### src/rtl/control_x_pkg.sv
// Shared types and elaboration helpers for the X-vector ping-pong write controller.
package control_x_pkg;

   typedef enum logic [1:0] {
      W_IDLE  = 2'd0,
      W_FILL  = 2'd1,
      W_STALL = 2'd2
   } wstate_e;

   localparam int MIN_DATA_N    = 2;
   localparam int MIN_NUM_BANKS = 1;
   localparam int MAX_NUM_BANKS = 4;

   // Index width that never collapses to zero bits for tiny ranges.
   function automatic int safe_clog2(input int n);
      return (n > 2) ? $clog2(n) : 1;
   endfunction

   function automatic bit cfg_legal(input int data_n, input int num_banks);
      return (data_n >= MIN_DATA_N) &&
             (num_banks >= MIN_NUM_BANKS) &&
             (num_banks <= MAX_NUM_BANKS);
   endfunction

endpackage

### src/rtl/mod_n_counter.sv
// Modulo-N up-counter with clear; wrap flags the increment that returns it to zero.
module mod_n_counter #(
   parameter int N = 2,
   parameter int W = 1
) (
   input  logic         clk,
   input  logic         reset,
   input  logic         clr,
   input  logic         inc,
   output logic [W-1:0] value,
   output logic         wrap
);

   localparam logic [W-1:0] LAST_C = W'(N - 1);

   logic [W-1:0] value_r;

   assign wrap  = inc & (value_r == LAST_C);
   assign value = value_r;

   // Count register: clear has priority over increment.
   always_ff @(posedge clk) begin
      if (reset) begin
         value_r <= {W{1'b0}};
      end else if (clr) begin
         value_r <= {W{1'b0}};
      end else if (inc) begin
         value_r <= wrap ? {W{1'b0}} : value_r + W'(1);
      end else begin
         value_r <= value_r;
      end
   end

endmodule

### src/rtl/control_x_pp.sv
// Multi-bank write controller for the convolution X-vector input buffers:
// streams words into NUM_BANKS banks while the engine drains full ones in order.
module control_x_pp
   import control_x_pkg::*;
#(
   parameter int DATA_N       = 8,
   parameter int LG_DATA_N    = safe_clog2(DATA_N),
   parameter int NUM_BANKS    = 2,
   parameter int LG_NUM_BANKS = safe_clog2(NUM_BANKS)
) (
   input  logic                    clk,
   input  logic                    reset,
   input  logic                    load_en,
   input  logic                    abort_x,
   input  logic                    s_valid_x,
   output logic                    s_ready_x,
   output logic [LG_DATA_N-1:0]    addr_x,
   output logic [LG_NUM_BANKS-1:0] wr_bank_x,
   output logic                    wr_en_x,
   output logic                    done_x,
   output logic                    rd_valid_x,
   output logic [LG_NUM_BANKS-1:0] rd_bank_x,
   input  logic                    rd_release_x,
   output logic [LG_NUM_BANKS:0]   full_count_x
);

   localparam int              FCW    = LG_NUM_BANKS + 1;
   localparam logic [FCW-1:0]  NB_C   = FCW'(NUM_BANKS);
   localparam logic            CFG_OK = cfg_legal(DATA_N, NUM_BANKS);

   wstate_e        state_r;
   wstate_e        state_s;
   logic [FCW-1:0] full_count_r;
   logic [FCW-1:0] full_next_s;
   logic           done_r;
   logic           ready_s;
   logic           wr_en_s;
   logic           last_beat_s;
   logic           rd_valid_s;
   logic           release_s;
   logic           wr_wrap_s;
   logic           rd_wrap_s;
   logic           unused_wrap_s;

   // An illegal configuration leaves the controller inert rather than corrupting banks.
   assign ready_s       = CFG_OK & load_en & ~abort_x & (full_count_r < NB_C);
   assign wr_en_s       = s_valid_x & ready_s;
   assign rd_valid_s    = (full_count_r != {FCW{1'b0}});
   assign release_s     = rd_release_x & rd_valid_s;
   assign unused_wrap_s = wr_wrap_s ^ rd_wrap_s;

   mod_n_counter #(.N(DATA_N), .W(LG_DATA_N)) u_addr (
      .clk   (clk),
      .reset (reset),
      .clr   (abort_x),
      .inc   (wr_en_s),
      .value (addr_x),
      .wrap  (last_beat_s)
   );

   mod_n_counter #(.N(NUM_BANKS), .W(LG_NUM_BANKS)) u_wr_bank (
      .clk   (clk),
      .reset (reset),
      .clr   (1'b0),
      .inc   (last_beat_s),
      .value (wr_bank_x),
      .wrap  (wr_wrap_s)
   );

   mod_n_counter #(.N(NUM_BANKS), .W(LG_NUM_BANKS)) u_rd_bank (
      .clk   (clk),
      .reset (reset),
      .clr   (1'b0),
      .inc   (release_s),
      .value (rd_bank_x),
      .wrap  (rd_wrap_s)
   );

   // Full-bank occupancy: a completion and a release in the same cycle cancel.
   always_comb begin
      full_next_s = full_count_r;
      case ({last_beat_s, release_s})
         2'b10:   full_next_s = full_count_r + FCW'(1);
         2'b01:   full_next_s = full_count_r - FCW'(1);
         default: full_next_s = full_count_r;
      endcase
   end

   // Write-side state tracking; looks at next occupancy so a same-cycle release is not missed.
   always_comb begin
      state_s = state_r;
      case (state_r)
         W_IDLE: begin
            if (abort_x) begin
               state_s = W_IDLE;
            end else if (full_next_s == NB_C) begin
               state_s = W_STALL;
            end else if (wr_en_s) begin
               state_s = W_FILL;
            end else begin
               state_s = W_IDLE;
            end
         end
         W_FILL: begin
            if (abort_x) begin
               state_s = W_IDLE;
            end else if (last_beat_s) begin
               state_s = (full_next_s == NB_C) ? W_STALL : W_IDLE;
            end else begin
               state_s = W_FILL;
            end
         end
         W_STALL: begin
            if (release_s) begin
               state_s = W_IDLE;
            end else begin
               state_s = W_STALL;
            end
         end
         default: state_s = W_IDLE;
      endcase
   end

   // Occupancy, completion pulse and FSM state registers.
   always_ff @(posedge clk) begin
      if (reset) begin
         full_count_r <= {FCW{1'b0}};
         done_r       <= 1'b0;
         state_r      <= W_IDLE;
      end else begin
         full_count_r <= full_next_s;
         done_r       <= last_beat_s;
         state_r      <= state_s;
      end
   end

   assign s_ready_x    = ready_s;
   assign wr_en_x      = wr_en_s;
   assign done_x       = done_r;
   assign rd_valid_x   = rd_valid_s;
   assign full_count_x = full_count_r;

endmodule
### config.mk
export PLATFORM = ihp-sg13g2
export DESIGN_NAME = control_x_pp
export DESIGN_NICKNAME = d
export VERILOG_FILES = /design/src/rtl/control_x_pkg.sv /design/src/rtl/mod_n_counter.sv /design/src/rtl/control_x_pp.sv
export SDC_FILE = /design/constraint.sdc
export NUM_CORES = 1
export LEC_CHECK = 0
export BUFFER_PORTS_ARGS = -buffer_cell sg13g2_buf_1
export CAP_MARGIN = 20
export CORE_AREA = 18 18 81 84
export DETAILED_ROUTE_END_ITERATION = 12
export DIE_AREA = 0 0 99 102
export PLACE_DENSITY = 0.42
export REMOVE_ABC_BUFFERS = 1
export SETUP_SLACK_MARGIN = 0.15
export SLEW_MARGIN = 20
export SYNTH_ARGS = -nofsm -noshare
export SYNTH_HDL_FRONTEND = slang
export SYNTH_HIERARCHICAL = 1
export SYNTH_SLANG_ARGS = --single-unit
### constraint.sdc
create_clock -name clk -period 2.94 [get_ports clk]
set_clock_uncertainty 0.05 [all_clocks]
set_input_delay 0.588 -clock clk [delete_from_list [all_inputs] [get_ports clk]]
set_output_delay 0.588 -clock clk [all_outputs]
set_load 0.05 [all_outputs]
==> key figures, run 1 <==
Outcome
  – Status: complete, no violations

Worst setup path
  – FF-to-FF path depth: 7
  – Reg2reg end: full_count_x[1]
  – Crit. Startpoint: abort_x
  – CP Depth: 4
  – Setup crit end kind: primary output
  – Worst Path Buf+Inv: 2
  – Worst setup endpoint: wr_en_x
  – CP top delay family: buffers and inverters
  – Most used cell, CP: buf_1
  – Worst stage delay on the critical path: 230 ps
  – Worst reg-to-reg setup slack: 1480 ps
  – Crit path DAT: 1220 ps
  – CP Launch Type: input port
  – Worst path cell trace: buf_1, nor3_1, and2_1, buf_1
  – Crit path max fanout: 4
  – Critical Path RT: 2300 ps
  – R2r startpoint: full_count_x[1]
  – Crit Path Class: input port to primary output
  – Slowest cell on the critical path: buf_1

Pwr
  – Net Sw Frac: 0.1648
  – Net switching power figure: 0.03349 mW
  – PwrDens: 213.0 mW/mm^2
  – Sequential share of power: 0.723
  – Static Leak: 188.5 nW
  – Combinational power share: 0.052
  – Maximum vdd drop: 0.0007317 V
  – Clock power share: 0.225
  – Int Pwr: 0.1696 mW

Drt
  – Vias: 315
  – Wire per inst: 20.03 um
  – First-iteration detailed-routing DRC count: 7
  – WL final: 1382 um
  – Metal2 wire length: 625 um
  – TritonRoute pass-1 iters: 2
  – Metal4 WL: 0 um
  – DR top layer: Metal3
  – Residual DRC count: 0
  – Routed Antenna Nets: 0
  – DR WL Metal3: 756 um
  – Vias/cell: 4.565

Global route
  – GRT Resource Usage Total: 0.02190
  – Vias in the first global route: 363
  – First-pass GRT wire length: 2224 um
  – Initial antenna violation count: 0
  – Grt total ovfl: 0
  – Largest net degree at the start of global routing: 9

Yosys
  – Cell area after synthesis: 774.7 um^2
  – Ys Warns: 6
  – Synthesized area per cell: 17.22 um^2
  – Syn Inst Count: 45

Floorplanning
  – Initial Utilization: 0.1932
  – Die width: 99 um
  – Num tapcells: 0
  – Placement Rows: 17
  – Die footprint: 0.01010 mm^2
  – Io pins: 17
  – Core area: 0.004010 mm^2
  – Chip Height: 102 um

Clock network
  – CTS tree: built
  – CTS H-Tree Depth: 1
  – CTS max path bufs: 2
  – CTS Sinks: 8
  – CTS clk-pin slew, worst paths: 50 ps
  – Postcts setup bufs: 0
  – TritonCTS buffer count: 3
  – Cts repair resizes: 0
  – Clk Latency, worst-skew pair: 160 ps
  – Clk root buf: buf_2
  – CTS hold repair buffers: 0

Cells and area
  – Nets: 77
  – Layout cell share with drive strength beyond 1: 0.1159
  – Area grow syn2layout: 23.18%
  – Ant. Diodes: 0
  – Final core utilization: 0.2380
  – Fin area: 954.4 um^2
  – Most frequent cells in the layout: 16 x buf_1, 8 x dfrbpq_1, 8 x tiehi
  – Commonest non-fill, non-tap cell in the layout: buf_1

Placement
  – GP Congestion: 0.4942
  – Port Buffer Count: 16
  – DP Area: 927.2 um^2

Timing
  – Tmin final: 1854 ps
  – RSZ-0062 raised after global routing: no
  – Max-fanout violation count: 0
  – Final setup fails: 0
  – Number of slew-limit violations in the final report: 0
  – Max Freq: 539.3 MHz
  – Setup tns final: 0 ps
  – Fin Hold WS: 292.8 ps
  – Period utilization: 0.6307
  – Endpoints failing hold: 0
  – Worst relative slew slack: 0.9086
  – Actual slew at the worst max-slew pin: 229.1 ps

Min path
  – HP Class: flop to flop

Flow run
  – Maxcap violations: 0
## flip-flops by register name, summed over array words and instances, names as in the netlist
name / count
u_wr_bank/value: 1
full_count_x: 2
done_x: 1
u_addr/value: 3
u_rd_bank/value: 1
## how the worst min path moves through the flow
| stage | from | endpoint | slack, ps | cells after the start |
|---|---|---|---|---|
| floorplan | u_addr/value[0] | u_addr/value[0] | 410 | 2 |
| global placement | u_rd_bank/value | u_rd_bank/value | 280 | 2 |
| detailed placement | u_addr/value[0] | u_addr/value[0] | 280 | 2 |
| CTS | u_addr/value[0] | u_addr/value[0] | 300 | 2 |
| global route | u_rd_bank/value | u_rd_bank/value | 320 | 2 |
| finish | u_rd_bank/value | u_rd_bank/value | 290 | 2 |
## area by class of cell
type	instances	area (um^2)
Fill cell	300	3055
Sequential cell	8	391.9
Multi-Input combinational cell	28	324.8
Timing Repair Buffer	16	116.1
Tie cell	10	72.58
Clock buffer	3	27.22
Inverter	4	21.77
## per-stage QoR
stage / std cells / setup slack (ps) / total power [mW]
after global routing: 69 / 1005 / 0.2108
after CTS: 69 / 1055 / 0.2051
after detailed placement: 66 / 1038 / 0.1600
final: 69 / 1086 / 0.2033
after global placement: 66 / 1060 / 0.1600
after floorplan: 50 / 577.1 / 0.1552
## worst reg2reg max path: cells and delay by family (launching register included)
family	cells	stage delay (ps)
flip-flops	1	240
AND/OR/NAND/NOR	6	970
AO/OA/AOI/OAI	1	80
## power by group through the flow
| stage | combinational (mW) | clock, mW | sequential [mW] |
|---|---|---|---|
| 6_report | 0.0106 | 0.0457 | 0.147 |
| 5_1_grt | 0.0119 | 0.0525 | 0.146 |
| 4_1_cts | 0.0107 | 0.0477 | 0.147 |
| 3_5_place_dp | 0.0106 | 0 | 0.149 |
| 3_3_place_gp | 0.0107 | 0 | 0.149 |
| 2_1_floorplan | 0.00534 | 0 | 0.150 |
## layer usage
layer	track usage	vias to the layer above
Metal3	0.04162	0
Metal1	-	187
Metal5	0	-
Metal4	0	0
Metal2	0.04607	128
Note: power is estimated with default switching activity, not from simulation.
==> run 2: changes to the inputs <==
PLACE_DENSITY = 0.44   (was 0.42)
clock period = 1.7 ns   (was 2.94 ns; I/O delays follow)
==> key figures, run 2 (same netlist as run 1, synthesis figures left out) <==
Timing
  – Max-fanout violation count: 0 (unchanged)
  – Endpoints failing hold: 0 (unchanged)
  – Worst relative slew slack: 0.9097 (+0.001062)
  – Max Freq: 712.6 MHz
  – Tmin final: 1403 ps
  – Final setup fails: 0 (unchanged)
  – Actual slew at the worst max-slew pin: 226.4 ps (-2.662 ps)
  – Number of slew-limit violations in the final report: 0 (unchanged)
  – RSZ-0062 raised after global routing: no
  – Period utilization: 0.8254

Floorplanning
  – Io pins: 17 (unchanged)
  – Die width: 99 um (unchanged)
  – Placement Rows: 17 (unchanged)
  – Core area: 0.004010 mm^2 (unchanged)
  – Die footprint: 0.01010 mm^2 (unchanged)
  – Initial Utilization: 0.1932 (unchanged)
  – Num tapcells: 0 (unchanged)
  – Chip Height: 102 um (unchanged)

Worst setup path
  – Crit Path Class: input port to flop
  – Crit path max fanout: 4 (unchanged)
  – Crit path DAT: 1380 ps (+160 ps)
  – CP Launch Type: input port
  – Reg2reg end: full_count_x[1]
  – R2r startpoint: full_count_x[1]
  – Worst path cell trace: buf_1, nor3_1, and2_1, nand3_1, nor2_1, buf_1, and4_1, nor4_2
  – Worst stage delay on the critical path: 180 ps (-50 ps)
  – Worst Path Buf+Inv: 2 (unchanged)
  – FF-to-FF path depth: 7 (unchanged)
  – CP top delay family: simple AND/OR/NAND/NOR gates
  – Worst reg-to-reg setup slack: 310 ps (-1170 ps)
  – Setup crit end kind: flop
  – Slowest cell on the critical path: and4_1
  – Most used cell, CP: buf_1
  – Critical Path RT: 1680 ps (-620 ps)

Drt
  – Routed Antenna Nets: 0 (unchanged)
  – Vias/cell: 4.529 (-0.80%)
  – Vias: 317 (+0.63%)
  – Residual DRC count: 0 (unchanged)
  – Wire per inst: 19.07 um (-4.8%)
  – WL final: 1335 um (-3.4%)
  – TritonRoute pass-1 iters: 3 (+1)
  – First-iteration detailed-routing DRC count: 23 (+16)

Global route
  – First-pass GRT wire length: 2138 um (-3.9%)
  – Vias in the first global route: 316 (-13%)
  – GRT Resource Usage Total: 0.02076 (-0.001147)
  – Grt total ovfl: 0 (unchanged)
  – Largest net degree at the start of global routing: 9 (unchanged)
  – Initial antenna violation count: 0 (unchanged)

Clock network
  – TritonCTS buffer count: 3 (unchanged)
  – CTS H-Tree Depth: 1 (unchanged)
  – CTS hold repair buffers: 0 (unchanged)
  – Clk root buf: buf_2
  – CTS Sinks: 8 (unchanged)
  – CTS max path bufs: 2 (unchanged)
  – Clk Latency, worst-skew pair: 150 ps (about the same)
  – CTS clk-pin slew, worst paths: 50 ps (about the same)
  – Postcts setup bufs: 0 (unchanged)
  – CTS tree: built
  – Cts repair resizes: 0 (unchanged)

Cells and area
  – Ant. Diodes: 0 (unchanged)
  – Most frequent cells in the layout: 17 x buf_1, 8 x dfrbpq_1, 8 x tiehi
  – Layout cell share with drive strength beyond 1: 0.1143 (-0.001656)
  – Final core utilization: 0.2398 (+0.001810)
  – Area grow syn2layout: 24.12%
  – Commonest non-fill, non-tap cell in the layout: buf_1
  – Number of flip-flops in the largest register: 3 (unchanged)
  – Nets: 78 (+1.3%)

Min path
  – Worst Hold Endpoint: u_rd_bank/value
  – HP Class: flop to flop
  – WHS Path Cells: 2 (unchanged)
  – Hold Crit Start: u_rd_bank/value

Placement
  – GP Congestion: 0.4671 (-5.5%)
  – Port Buffer Count: 16 (unchanged)
  – Post-DP HPWL: 1131 um

Pwr
  – Int Pwr: 0.2935 mW (+73%)
  – Maximum vdd drop: 0.0007384 V (+0.91%)
  – PwrDens: 361.3 mW/mm^2 (+70%)
  – Sequential share of power: 0.732 (+0.009)
  – Static Leak: 187.4 nW (-0.57%)
  – Combinational power share: 0.052 (about the same)
  – Net switching power figure: 0.05379 mW (+61%)
  – Clock power share: 0.215 (-0.010)
  – Net Sw Frac: 0.1548 (-0.009963)
  – Total Power: 0.3474 mW (+71%)

Outcome
  – Status: complete, no violations

Flow run
  – Maxcap violations: 0 (unchanged)
[run 2: tightest hold or removal path: stages (launching register included)]
cell and delay, ps:
dfrbpq_1 190, xnor2_1 90, nor3_2 30
[run 2: how the worst max path moves through the flow]
stage	start	slack, ps	cells past startpoint	endpoint
final	abort_x	300	8	full_count_x[1]
after global routing	full_count_x[1]	170	7	full_count_x[1]
after CTS	abort_x	280	8	full_count_x[1]
after detailed placement	abort_x	110	8	full_count_x[1]
after global placement	abort_x	110	8	full_count_x[1]
after floorplan	full_count_x[1]	-430	7	full_count_x[1]
[run 2: cell type report]
cell class                      instances  area (um^2)
Clock buffer                            3        27.22
Multi-Input combinational cell         28        324.8
Timing Repair Buffer                   17        123.4
Fill cell                             306         3048
Tie cell                               10        72.58
Inverter                                4        21.77
Sequential cell                         8        391.9
[run 2: power by group through the flow]
stage	clock, mW	combinational, mW	sequential (mW)
final	0.0748	0.0182	0.254
after global routing	0.0911	0.0203	0.253
after CTS	0.0814	0.0185	0.254
after detailed placement	0	0.0184	0.258
after global placement	0	0.0183	0.258
after floorplan	0	0.00922	0.259
[run 2: layer usage]
metal,vias up,track usage,part of all wire,routed length [um]
Metal5,-,0,0,0
Metal4,0,0,0,0
Metal3,0,0.02787,0.36,479
Metal2,126,0.05830,0.64,856
Metal1,191,-,-,-
[run 2: metrics by stage]
stage          cells  TNS (ps)  cell area [um^2]  worst slack, ps  hold slack, ps
2_1_floorplan     50     -1439             811.0           -425.7           345.5
3_3_place_gp      67         0             934.4            114.1           275.2
3_5_place_dp      67         0             934.4            112.5           277.0
4_1_cts           70         0             961.6            276.8           295.0
5_1_grt           70         0             961.6            173.0           308.6
6_report          70         0             961.6            296.7           290.7
==> run 3: changes to the inputs <==
ABC_AREA = 1   (was unset)
PLACE_DENSITY = 0.45   (was 0.44)
clock period = 1.31 ns   (was 1.7 ns; I/O delays follow)
==> key figures, run 3 <==
Outcome
  – Status: complete, no violations

Clock network
  – CTS Sinks: 8 (unchanged)
  – CTS max path bufs: 2 (unchanged)
  – Clk root buf: buf_2
  – CTS H-Tree Depth: 1 (unchanged)
  – CTS tree: built
  – Clk Latency, worst-skew pair: 150 ps (about the same)
  – TritonCTS buffer count: 3 (unchanged)
  – CTS clk-pin slew, worst paths: 50 ps (about the same)

Cells and area
  – Commonest non-fill, non-tap cell in the layout: buf_1
  – Seq. cell area: 391.9 um^2 (unchanged)
  – Fin area: 0.001138 mm^2 (+18%)
  – Fill cell count: 287 (-6.2%)
  – Most frequent cells in the layout: 23 x buf_1, 8 x nand2_2, 8 x dfrbpq_1, 8 x tiehi
  – Number of flip-flops in the largest register: 3 (unchanged)
  – Area grow syn2layout: 31.45%
  – Layout cell share with drive strength beyond 1: 0.2632 (+0.1489)
  – Multi-input logic area: 372.0 um^2 (+15%)
  – Nets: 103 (+32%)
  – Ant. Diodes: 0 (unchanged)

Pwr
  – PwrDens: 403.3 mW/mm^2 (+12%)
  – Total Power: 0.4588 mW (+32%)
  – Static Leak: 181.8 nW (-3.0%)
  – Maximum vdd drop: 0.001897 V (+160%)

Drt
  – Routed Antenna Nets: 0 (unchanged)
  – First-iteration detailed-routing DRC count: 18 (-22%)
  – Vias: 408 (+29%)
  – Residual DRC count: 0 (unchanged)
  – WL final: 1486 um (+11%)
  – Wire per inst: 15.64 um (-18%)
  – TritonRoute pass-1 iters: 3 (unchanged)
  – Vias/cell: 4.295 (-5.2%)

Global route
  – Largest net degree at the start of global routing: 7 (-2)
  – Initial antenna violation count: 0 (unchanged)
  – Vias in the first global route: 447 (+41%)
  – GRT Resource Usage Total: 0.02388 (+0.003129)
  – First-pass GRT wire length: 2520 um (+18%)
  – Grt total ovfl: 0 (unchanged)

Timing
  – Actual slew at the worst max-slew pin: 221.9 ps (-4.491 ps)
  – Max Freq: 905.0 MHz
  – Endpoints failing hold: 0 (unchanged)
  – Final setup fails: 0 (unchanged)
  – PnR worst setup slack: 205.0 ps (-91.71 ps)
  – Fin Hold WS: 283.1 ps (-7.527 ps)
  – Tmin final: 1105 ps
  – Number of slew-limit violations in the final report: 0 (unchanged)
  – Setup tns final: 0 ps (unchanged)
  – Period utilization: 0.8435
  – Worst relative slew slack: 0.9115 (+0.001791)
  – RSZ-0062 raised after global routing: no
  – Max-fanout violation count: 0 (unchanged)

Floorplanning
  – Initial Utilization: 0.2158 (+0.02262)
  – Num tapcells: 0 (unchanged)
  – Placement Rows: 17 (unchanged)
  – Die width: 99 um (unchanged)
  – Io pins: 17 (unchanged)
  – Die footprint: 0.01010 mm^2 (unchanged)
  – Chip Height: 102 um (unchanged)
  – Core area: 0.004010 mm^2 (unchanged)

Min path
  – HP Class: input port to flop
  – WHS Path Cells: 2 (unchanged)
  – Hold Crit Start: reset

Worst setup path
  – Critical Path RT: 1000 ps (-680 ps)
  – Crit path max fanout: 3 (-1)
  – Crit. Startpoint: load_en
  – FF-to-FF path depth: 10 (+3)
  – CP Launch Type: input port
  – Crit Path Class: input port to primary output
  – Setup crit end kind: primary output
  – R2r startpoint: full_count_x[1]
  – Crit path DAT: 790 ps (-590 ps)

Yosys
  – Synthesized area per cell: 13.74 um^2 (-20%)
  – Syn Inst Count: 63 (+40%)
  – Cell area after synthesis: 865.5 um^2 (+12%)
  – Ys Warns: 6 (unchanged)

Placement
  – Port Buffer Count: 16 (unchanged)
  – Post-Place Setup Slack: -26.41 ps (-138.9 ps)
  – Post-DP HPWL: 1290 um (+14%)
  – DP Area: 0.001069 mm^2 (+14%)
  – GP Congestion: 0.4600 (-1.5%)

Flow run
  – Maxcap violations: 0 (unchanged)
==> run 3: area by class of cell <==
type | count | share of cell area
multi-input cells | 38 | 0.3270
tie cells | 10 | 0.06380
inverters | 12 | 0.07337
repair buffers | 24 | 0.1675
clock buffers | 3 | 0.02392
flip-flops and latches | 8 | 0.3445
==> run 3: worst max-delay path: stages <==
cell and delay (ps):
buf_1 50, inv_1 40, nor3_2 100, and2_1 120, buf_1 110, buf_8 110
==> run 3: path summary, 6_finish.rpt <==
| check | to | slack [ps] |
|---|---|---|
| max | wr_en_x | 210 |
| min | full_count_x[0] | 280 |
| max reg2reg | full_count_x[1] | 260 |
| min reg2reg | u_addr/value[1] | 290 |
==> run 3: repair_timing <==
action,CTS,global route
setup buffers,0,1
hold buffers,0,0
gates resized for setup,3,5
pin swaps,0,4
endpoints found under the setup margin,3,5
==> run 3: routing by layer <==
layer / global-route usage / up-vias / wire length [um]
Metal5: 0 / - / 0
Metal4: 0 / 0 / 0
Metal3: 0.04348 / 0 / 717
Metal2: 0.05266 / 164 / 769
Metal1: - / 244 / -
==> run 3: stage by stage <==
step / util / std cells
detailed placement: 0.2665 / 91
CTS: 0.2769 / 94
floorplan: - / 68
global placement: 0.2665 / 91
global route: 0.2837 / 95
finish: 0.2837 / 95
==> run 3: power by group <==
| group | internal, mW | switching [mW] | total [mW] |
|---|---|---|---|
| clock network | 0.0453 | 0.0543 | 0.0998 |
| registers | 0.330 | 0.000545 | 0.330 |
| logic | 0.00995 | 0.0189 | 0.0288 |
| total | 0.385 | 0.0737 | 0.459 |
